[config.mk]
export PLATFORM = ihp-sg13g2
export DESIGN_NAME = game_flow_controller
export DESIGN_NICKNAME = d
export VERILOG_FILES = /design/src/rtl/game_flow_controller_pkg.sv /design/src/rtl/game_flow_controller_key_edge_detect.sv /design/src/rtl/game_flow_controller.sv
export SDC_FILE = /design/constraint.sdc
export NUM_CORES = 1
export LEC_CHECK = 0
export BUFFER_PORTS_ARGS = -buffer_cell sg13g2_buf_2
export CAP_MARGIN = 20
export CELL_PAD_IN_SITES_DETAIL_PLACEMENT = 1
export CELL_PAD_IN_SITES_GLOBAL_PLACEMENT = 2
export CORE_MARGIN = 22
export CORE_UTILIZATION = 34
export CTS_BUF_LIST = sg13g2_buf_8
export CTS_CLUSTER_DIAMETER = 40
export DETAILED_ROUTE_END_ITERATION = 12
export GPL_TIMING_DRIVEN = 0
export HOLD_SLACK_MARGIN = 0.03
export PLACE_DENSITY_LB_ADDON = 0.3
export SKIP_LAST_GASP = 1
export SYNTH_ARGS = -nofsm -noshare
export SYNTH_HDL_FRONTEND = slang
export SYNTH_SLANG_ARGS = --single-unit
[constraint.sdc]
create_clock -name CLOCK_25 -period 1.4 [get_ports CLOCK_25]
set_clock_uncertainty 0.1 [all_clocks]
set_input_delay 0.42 -clock CLOCK_25 [delete_from_list [all_inputs] [get_ports CLOCK_25]]
set_output_delay 0.42 -clock CLOCK_25 [all_outputs]
set_load 0.05 [all_outputs]
[src/rtl/game_flow_controller_pkg.sv]
// rtl/game_flow_controller_pkg.sv - shared state encodings, key code and player colours
package game_flow_controller_pkg;

  typedef enum logic [2:0] {
    ST_IDLE      = 3'd0,
    ST_SERVE     = 3'd1,
    ST_PLAY      = 3'd2,
    ST_PAUSED    = 3'd3,
    ST_POINT     = 3'd4,
    ST_GAME_OVER = 3'd5
  } state_t;

  localparam logic [3:0] START_CODE     = 4'd5;
  localparam logic [2:0] PLAYER_1_COLOR = 3'b100;
  localparam logic [2:0] PLAYER_2_COLOR = 3'b001;

endpackage

[src/rtl/game_flow_controller_key_edge_detect.sv]
// rtl/game_flow_controller_key_edge_detect.sv - one-cycle strobe when a key code first matches the start code
module key_edge_detect #(
  parameter logic [3:0] CODE = 4'd5
) (
  input  logic       clk,
  input  logic       rst_n,
  input  logic [3:0] keys,
  output logic       start
);

  logic [3:0] keys_q;

  always_ff @(posedge clk or negedge rst_n) begin
    if (!rst_n) keys_q <= 4'd0;
    else        keys_q <= keys;
  end

  assign start = (keys == CODE) && (keys_q != CODE);

endmodule

[src/rtl/game_flow_controller.sv]
// rtl/game_flow_controller.sv - Pong match sequencer: serve, play, pause, point, game over, scores
module game_flow_controller
  import game_flow_controller_pkg::*;
#(
  parameter logic [2:0] WIN_SCORE        = 3'd7,
  parameter logic [7:0] POINT_HOLD_TICKS = 8'd60,
  parameter logic [7:0] SERVE_TICKS      = 8'd120
) (
  input  logic       CLOCK_25,
  input  logic       RESET_N,
  input  logic       game_tick,
  input  logic [3:0] keys_1,
  input  logic [3:0] keys_2,
  input  logic       miss_1,
  input  logic       miss_2,
  output logic       pause_active_low,
  output logic       ball_reset,
  output logic       serve_side,
  output logic [2:0] score_1,
  output logic [2:0] score_2,
  output logic [2:0] winner_color,
  output logic [2:0] state
);

  logic       start_1, start_2, any_start, serve_start;
  state_t     state_q, state_d;
  logic [7:0] timer_q, timer_d;
  logic [2:0] score_1_d, score_2_d, winner_d;
  logic       side_d, ball_reset_d, pause_d;

  key_edge_detect #(.CODE(START_CODE)) u_key_1 (
    .clk(CLOCK_25), .rst_n(RESET_N), .keys(keys_1), .start(start_1)
  );
  key_edge_detect #(.CODE(START_CODE)) u_key_2 (
    .clk(CLOCK_25), .rst_n(RESET_N), .keys(keys_2), .start(start_2)
  );

  assign any_start   = start_1 | start_2;
  assign serve_start = serve_side ? start_2 : start_1;
  assign state       = state_q;

  always_comb begin
    state_d      = state_q;
    score_1_d    = score_1;
    score_2_d    = score_2;
    winner_d     = winner_color;
    side_d       = serve_side;
    ball_reset_d = 1'b0;
    case (state_q)
      ST_IDLE: if (any_start) begin
        state_d      = ST_SERVE;
        score_1_d    = 3'd0;
        score_2_d    = 3'd0;
        ball_reset_d = 1'b1;
      end
      ST_SERVE: if (serve_start || (game_tick && timer_q == SERVE_TICKS - 8'd1))
        state_d = ST_PLAY;
      ST_PLAY: begin
        if (miss_1 && miss_2) begin
          state_d = ST_POINT;
        end else if (miss_1) begin
          state_d = ST_POINT;
          side_d  = 1'b0;
          if (score_2 != WIN_SCORE) score_2_d = score_2 + 3'd1;
        end else if (miss_2) begin
          state_d = ST_POINT;
          side_d  = 1'b1;
          if (score_1 != WIN_SCORE) score_1_d = score_1 + 3'd1;
        end else if (any_start) begin
          state_d = ST_PAUSED;
        end
      end
      ST_PAUSED: if (any_start) state_d = ST_PLAY;
      ST_POINT: if (game_tick && timer_q == POINT_HOLD_TICKS - 8'd1) begin
        if (score_1 == WIN_SCORE) begin
          state_d  = ST_GAME_OVER;
          winner_d = PLAYER_1_COLOR;
        end else if (score_2 == WIN_SCORE) begin
          state_d  = ST_GAME_OVER;
          winner_d = PLAYER_2_COLOR;
        end else begin
          state_d      = ST_SERVE;
          ball_reset_d = 1'b1;
        end
      end
      // The loser of the last point keeps the serve into the new match.
      ST_GAME_OVER: if (any_start) begin
        state_d      = ST_SERVE;
        score_1_d    = 3'd0;
        score_2_d    = 3'd0;
        winner_d     = 3'd0;
        ball_reset_d = 1'b1;
      end
      default: state_d = ST_IDLE;
    endcase
    pause_d = (state_d != ST_PLAY);
    if (state_d != state_q) timer_d = 8'd0;
    else if (game_tick)     timer_d = timer_q + 8'd1;
    else                    timer_d = timer_q;
  end

  always_ff @(posedge CLOCK_25 or negedge RESET_N) begin
    if (!RESET_N) begin
      state_q          <= ST_IDLE;
      timer_q          <= 8'd0;
      score_1          <= 3'd0;
      score_2          <= 3'd0;
      winner_color     <= 3'd0;
      serve_side       <= 1'b0;
      ball_reset       <= 1'b0;
      pause_active_low <= 1'b1;
    end else begin
      state_q          <= state_d;
      timer_q          <= timer_d;
      score_1          <= score_1_d;
      score_2          <= score_2_d;
      winner_color     <= winner_d;
      serve_side       <= side_d;
      ball_reset       <= ball_reset_d;
      pause_active_low <= pause_d;
    end
  end

endmodule

# After elaboration in Yosys (flattened, before gate mapping)
# Index checks and enable logic that the tools add are counted.
# Widths: inputs -> output; s select.
# totals
out_inout_bits	15
inputBits	13
register_bits	31
wordCells	93
# op_classes
bitwise	2
eq_ne	27
n_mux	35
n_addsub	3
reduce_logical	16
# ops
cell	count
$mux 3	21
$pmux 3 s2	3
$mux 8	2
$ne 2x2->1 const B	8
$pmux 3 s5	1
$eq 3x3->1 const B	4
$ne 3x3->1 const B	3
$add 8x1->8 const B	1
$eq 4x3->1 const B	2
$eq 8x6->1 const B	1
$eq 8x7->1 const B	1
$ne 4x3->1 const B	2
$reduce_bool 2->1	4
$mux 1	7
$add 3x1->3 const B	2
$eq 3x2->1 const B	2
$reduce_and 6->1	1
$logic_and 1x1->1	5
$reduce_and 5->1	1
$reduce_and 4->1	1
$eq 3x1->1 const B	1
$logic_not 3->1	1
$ne 3x2->1 const B	1
$ne 3x3->1	1
7 further kinds	7

# Logic depth before layout (Yosys ltp)
# Gate-level depths: netlist of the first run.
# depth
depth_word	10
depth_mapped	7
depth_no_buf	6

# Modules after synthesis
# A second synthesis of the first run with hierarchy kept.
# unflattened
hier_cells	161
hier_area_um2	2817.7
# by_module_without_submodules
mod	n_inst	cells_each	area_per_inst_um2	seq_area_each_um2
game_flow_controller	1	141	2280.7	1077.8
key_edge_detect	2	10	268.5	196.0

# Worst setup path before layout of the first run
# OpenSTA, ideal clock, no wires.
# synth_path
path_type	input-to-reg
start	in keys_2[2]
end	reg timer_q[2]
setup_slack_ns	-0.060
n_path_buf	0
t_arrival_ns	1.242
stages	6
setup_time_ns	0.118
cell_sequence	inv_1 nor4_2 a221oi_1 nor4_2 nor4_1 and2_1
# synth_via
elab_chain_len	10
# synth_rtl
element	line	source
start, declared	game_flow_controller.sv:13	input logic [3:0] keys_2,
$eq 4x3->1 (*)	game_flow_controller_key_edge_detect.sv:18	assign start = (keys == CODE) && (keys_q != CODE);
$logic_and 1x1->1 (*)	game_flow_controller_key_edge_detect.sv:18	
$or 1x1->1	game_flow_controller.sv:38	assign any_start = start_1 | start_2;
$mux 3	game_flow_controller.sv:69	end else if (any_start) begin
$mux 3	game_flow_controller.sv:65	end else if (miss_2) begin
$mux 3	game_flow_controller.sv:61	end else if (miss_1) begin
$mux 3	game_flow_controller.sv:59	if (miss_1 && miss_2) begin
$pmux 3 s5 (*)	game_flow_controller.sv:49	case (state_q)
$ne 3x3->1 (*)	game_flow_controller.sv:97	if (state_d != state_q) timer_d = 8'd0;
$mux 8 or $reduce_bool 2->1 (tied branches)	-	
end signal, assigned	game_flow_controller.sv:114	timer_q <= timer_d;
end, declared	game_flow_controller.sv:27	logic [7:0] timer_q, timer_d;
# Mark *: on every way between the ends. The rest lies on a longest branch, timed or not.
# A chain may end at the register's enable or synchronous reset.

# Final worst setup path of the first run
# layout_path
start	in game_tick
end	reg timer_q[5]
# layout_via
elab_chain_len	6
# layout_rtl
element	line	source
start, declared	game_flow_controller.sv:11	input logic game_tick,
$logic_and 1x1->1	game_flow_controller.sv:56	ST_SERVE: if (serve_start || (game_tick && timer_q == SERVE_TICKS - 8'd1))
$logic_or 1x1->1	game_flow_controller.sv:56	
$mux 3	game_flow_controller.sv:56	
$pmux 3 s5	game_flow_controller.sv:49	
$ne 3x3->1	game_flow_controller.sv:97	
$mux 8 or $reduce_bool 2->1 (tied branches)	-	
# Parallel ways exist; a longest one is shown, timed or not.

==> results of run 1 <==
## how the worst max path moves through the flow
stage / startpoint / end
after floorplan: game_tick / timer_q[5]
after global placement: game_tick / timer_q[0]
after detailed placement: game_tick / timer_q[0]
after CTS: keys_2[0] / score_1[0]
after global routing: keys_2[1] / score_2[1]
final: game_tick / timer_q[5]
## worst register-to-register path: cells and delay by family (launching register included)
family,cells,stage delay [ps]
buffers and inverters,3,380
AO/OA/AOI/OAI,4,360
AND/OR/NAND/NOR,2,190
flip-flops,1,170
## per-layer routing
| metal | vias to the layer above | part of all wire |
|---|---|---|
| Metal5 | - | 0 |
| Metal4 | 0 | 0.013 |
| Metal3 | 24 | 0.37 |
| Metal2 | 643 | 0.62 |
| Metal1 | 759 | - |
## cells in the mapped netlist
| cell type | instances | share of area |
|---|---|---|
| a21o_1 | 1 | 0.0044 |
| xnor2_1 | 3 | 0.015 |
| or2_1 | 4 | 0.013 |
| buf_1 | 2 | 0.0051 |
| buf_2 | 2 | 0.0063 |
| nor2b_1 | 2 | 0.0063 |
| mux2_1 | 1 | 0.0063 |
| a221oi_1 | 4 | 0.020 |
| inv_1 | 16 | 0.030 |
| nand2b_1 | 7 | 0.022 |
| nand2_1 | 17 | 0.043 |
| and4_1 | 4 | 0.020 |
| tielo | 1 | 0.0025 |
| nor3_1 | 9 | 0.028 |
| nor2_2 | 1 | 0.0038 |
| dfrbpq_1 | 30 | 0.51 |
| nor4_2 | 3 | 0.023 |
| nor2_1 | 9 | 0.023 |
| and2_1 | 9 | 0.028 |
| xor2_1 | 5 | 0.025 |
| a21oi_1 | 8 | 0.025 |
| or4_2 | 1 | 0.0057 |
| nand3b_1 | 2 | 0.0089 |
| nand4_1 | 4 | 0.015 |
| nand3_1 | 8 | 0.025 |
| o21ai_1 | 18 | 0.057 |
| a22oi_1 | 2 | 0.0076 |
| nor4_1 | 4 | 0.015 |
## sequential cells by signal, summed over array words and instances, names as in the netlist
register and count:
pause_active_low 1, state 3, u_key_2.keys_q 4, score_1 3, serve_side 1, u_key_1.keys_q 4, timer_q 8, score_2 3
winner_color 2, ball_reset 1
## power breakdown
group          total [W]  switching, W  internal, W
Sequential       0.00146     0.0000861      0.00138
Clock           0.000717      0.000243     0.000474
Combinational   0.000785      0.000493     0.000293
## through the flow
stage / total power [W] / setup WS [ps] / instance area (um^2)
global placement: 0.00216 / -312 / 3110
CTS: 0.00296 / -7.45 / 3470
floorplan: 0.00197 / -13.4 / 2870
finish: 0.00297 / 32.5 / 3630
detailed placement: 0.00220 / -354 / 3170
global route: 0.00310 / -45.0 / 3630
## timing repair
item	4_1_cts	5_1_grt
pin swaps	5	14
setup buffers	7	9
endpoints found under the setup margin	13	18
hold endpoints to repair	0	0
resized for setup	2	13
gates cloned	0	0
hold buffers	0	0
## cell type report
class	count	share of cell area
Buffer	4	0.0105
Clock buffer	9	0.0586
Clock inverter	2	0.00300
Inverter	16	0.0250
Multi-Input combinational cell	126	0.363
Sequential cell	30	0.405
Tie cell	1	0.00200
Timing Repair Buffer	50	0.133
## logic make-up after synthesis
logic type / count (synthesis)
buffers and inverters: 20
AO/OA/AOI/OAI: 33
XOR/XNOR: 8
multiplexers: 1
other: 1
AND/OR/NAND/NOR: 84
flip-flops: 30
==> impl_metrics.ini, run 1 <==
[worst_setup_path]
cp.required_ps = 1350
crit_buf_inv = 3
worstSetupPathType = in -> reg
cpPeakStageDelay_ps = 180
critical_path.top_delay_family = simple AND/OR/NAND/NOR gates
cp_data_arrival_time_ps = 1320
worstPathMaxFanout = 8
cp-end-kind = flip-flop
path_depth = 9
reg2reg_to = timer_q[0]
cpMostUsedCell = buf_4
reg2reg_from = state[0]
worst_setup_path_start_kind = input pin
r2r_setup_slack_ps = 80
cpMaxStageDelayCell = nor4_2
rr_worst_depth = 9
crit_chain = buf_2, nand3_1, buf_4, nor4_2, nand2b_1, o21ai_1, a22oi_1, buf_4, and2_1

[timing]
worstMarginPinSlew_ps = 242
finalSetupViolations = 0
rsz0062_at_grt = true
fin_crit_sh = 0.977
finalSetupTns_ps = 0
drv_fanout = 0
slew_violations = 0
maxSlewHeadroom = 0.904
worst_hold_slack_ps = 204
min_period_ps = 1370
fmax_ghz = 0.731
hold_violations = 0

[finish]
finalNetCount = 251
n_antenna_cell = 0
drive_gt1_frac = 0.269
multi_input_area_mm2 = 0.00132
final_cell_mix = buf_2 (32), dfrbpq_1 (30), o21ai_1 (18)
utilization = 0.436
layout_commonest_cell = buf_2
final_cell_count_no_fill = 238
areaGrowthSynthToFinish_pct = 26.5
seqCellArea_mm2 = 0.00147
nFillCells = 593

[place]
dp.cells = 211
dp_hpwl_um = 4920
gp_congestion = 0.480
port_buffers = 26

[global_route]
grt_util_metal4 = 0
grt_usage = 0.0516
grt_first_pass_wirelength_um = 9970
grt.overflow.total = 0
grt_busiest_layer = Metal2
grt_max_degree = 9
grt_pass1_vias = 1471
grt_util_metal2 = 0.149
metal3_usage = 0.0685
antenna_found_initial = 0

[yosys]
synth_compound_gate_area_share = 0.115
yosys.area_share.simple = 0.281
synth_mux_area_frac = 0.00633
synth_comb_area_leader = simple AND/OR/NAND/NOR gates
ys_ff_latch = 30
avgSynthCellArea_um2 = 16.2
synthesis.instances = 177
syn_nets = 190
synth_area_mm2 = 0.00286
ys_seq_area_frac = 0.513
yosysWarnings = 1
synth_xor_area_frac = 0.0405
synth.distinct_cells = 28

[die]
die_area_mm2 = 0.0184
die_h_um = 136
core_mm2 = 0.00832
rows = 24
start_util = 0.344
nWellTaps = 0
io_pins = 28
die_x_um = 136

[worst_hold_path]
min_from = winner_color[0]
holdPathEnd = winner_color[0]
hold_class = reg -> reg
hold_depth = 2

[clock_network]
htreeDepth = 3
clockRootBuffer = buf_8
cts_tree = built
cts_buffers = 9
cts_sinks = 30
clock_path_buffers = 2
clk_pin_slew_ps = 20
clk_latency_ps = 170

[detailed_routing]
wl_per_cell_um = 26.9
num_vias = 1426
metal2Wirelength_um = 3950
dr.pass1.iters = 4
wl_metal3_um = 2370
drtIter0Drc = 73
vias_per_cell = 5.99
routed_wirelength_um = 6410
ant_nets = 0
drc = 0
wl_metal4_um = 86

[run]
cap_violations = 0

[run_status]
outcome = finished, final reports clean

[power_and_ir_drop]
ir_drop_mv = 3.16
pwr_density_cell_mw_per_mm2 = 818
p_leak_nw = 292
Note: power is estimated with default switching activity, not from simulation.
==> inputs of run 2 (changes only) <==
--- a/config.mk
+++ b/config.mk
@@ -17,6 +17,7 @@
 export GPL_TIMING_DRIVEN = 0
 export HOLD_SLACK_MARGIN = 0.03
 export PLACE_DENSITY_LB_ADDON = 0.3
+export RECOVER_POWER = 50
 export SKIP_LAST_GASP = 1
 export SYNTH_ARGS = -nofsm -noshare
 export SYNTH_HDL_FRONTEND = slang
==> impl_metrics.ini, run 2 (synthesized netlist as in run 1, its figures left out) <==
[run_status]
outcome = finished, final reports clean

[place]
dp_hpwl_um = 4920
gp_congestion = 0.480
port_buffers = 26

[worst_setup_path]
cp_data_arrival_time_ps = 1320
cpPeakStageDelay_ps = 180
cp-end-kind = flip-flop
crit_buf_inv = 3
cp.required_ps = 1350
crit_chain = buf_2, nand3_1, buf_4, nor4_2, nand2b_1, o21ai_1, a22oi_1, buf_4, and2_1
worst_setup_path_start_kind = input pin
cpMostUsedCell = buf_4
worstSetupPathType = in -> reg
cpMaxStageDelayCell = nor4_2
critical_path.top_delay_family = simple AND/OR/NAND/NOR gates
worstPathMaxFanout = 8

[detailed_routing]
wl_per_cell_um = 26.9
ant_nets = 0
vias_per_cell = 6.00
drtIter0Drc = 73
metal2Wirelength_um = 3950
routed_wirelength_um = 6400
wl_metal3_um = 2360
num_vias = 1428
dr.pass1.iters = 4
drc = 0
wl_metal4_um = 89

[timing]
min_period_ps = 1370
finalSetupViolations = 0
maxSlewHeadroom = 0.904
slew_violations = 0
worst_hold_slack_ps = 204
hold_violations = 0
drv_fanout = 0
fin_crit_sh = 0.977
rsz0062_at_grt = true
fmax_ghz = 0.731
worstMarginPinSlew_ps = 242

[global_route]
grt.overflow.total = 0
grt_first_pass_wirelength_um = 9970
grt_usage = 0.0516
grt_max_degree = 9
grt_pass1_vias = 1471
antenna_found_initial = 0

[finish]
regMostFlops = timer_q
largest_reg_flops = 8
final_cell_mix = dfrbpq_1 (30), buf_2 (29), buf_1 (18), o21ai_1 (18), inv_1 (16)
layout_commonest_cell = dfrbpq_1
drive_gt1_frac = 0.256
n_antenna_cell = 0
areaGrowthSynthToFinish_pct = 26.3
largestRegisters = timer_q (8), u_key_1.keys_q (4), u_key_2.keys_q (4)
finalNetCount = 251

[die]
rows = 24
die_area_mm2 = 0.0184
start_util = 0.344
die_x_um = 136
core_mm2 = 0.00832
nWellTaps = 0
die_h_um = 136
io_pins = 28

[run]
cap_violations = 0

[clock_network]
clk_latency_ps = 170
clockRootBuffer = buf_8
ctsHoldBuffers = 0
cts_sinks = 30
clk_pin_slew_ps = 20
cts_tree = built
cts_buffers = 9
clock_path_buffers = 2
htreeDepth = 3

[power_and_ir_drop]
ir_drop_mv = 3.16
p_leak_nw = 292
power_w = 0.00296
pwr_density_cell_mw_per_mm2 = 819

[worst_hold_path]
hold_class = reg -> reg
[run 2: changes by cell type in the layout (fill, tap and decap cells not counted)]
cell,delta
buf_1,+3
buf_2,-3
[run 2: path summary, 6_finish.rpt]
path | start | slack, ps | depth (start not counted) | endpoint
setup reg to reg | state[0] | 80 | 9 | timer_q[0]
hold reg to reg | winner_color[0] | 200 | 2 | winner_color[0]
hold / removal | winner_color[0] | 200 | 2 | winner_color[0]
max in group asynchronous | RESET_N | 140 | 4 | u_key_2.keys_q[0]
setup / recovery | game_tick | 30 | 9 | timer_q[5]
min in group asynchronous | RESET_N | 470 | 2 | timer_q[3]
[run 2: through the flow]
stage                     TNS, ps  instance area, um^2  cells  utilization  worst slack [ps]
after floorplan             -13.4                 2870    177            -             -13.4
after global placement      -3700                 3110    203        0.374              -312
after detailed placement    -4840                 3170    211        0.381              -354
after CTS                   -8.29                 3470    229        0.418             -7.45
after global routing         -281                 3620    238        0.435             -45.0
final                           0                 3620    238        0.435              32.3
[run 2: report_power, final]
group	switching, W	internal, W
combinational	0.000492	0.000291
clock	0.000243	0.000474
sequential	0.0000861	0.00138
[run 2: metal layers]
| metal | up-vias | part of all wire | global-route usage |
|---|---|---|---|
| Metal5 | - | 0 | 0 |
| Metal4 | 0 | 0.014 | 0 |
| Metal3 | 25 | 0.37 | 0.0685 |
| Metal2 | 644 | 0.62 | 0.149 |
| Metal1 | 759 | - | - |
[run 2: cell type report]
type                       count  area, um^2
buffer                         4        38.1
timing repair buffer          50         475
clock inverter                 2        10.9
tie                            1        7.26
sequential                    30        1470
clock buffer                   9         212
multi-input combinational    126        1320
fill                         596        4700
inverter                      16        90.7
[run 2: tightest hold or removal path, delay by kind of cell (launching register included)]
kind | cells | cell delay (ps)
DFF | 1 | 170
AOI/OAI and AO/OA | 2 | 90
[run 2: what timing repair did]
item	CTS	global route
setup endpoints to repair	13	18
setup buffers	7	9
gates resized for setup	2	13
pin swaps	5	14
cloned	0	0
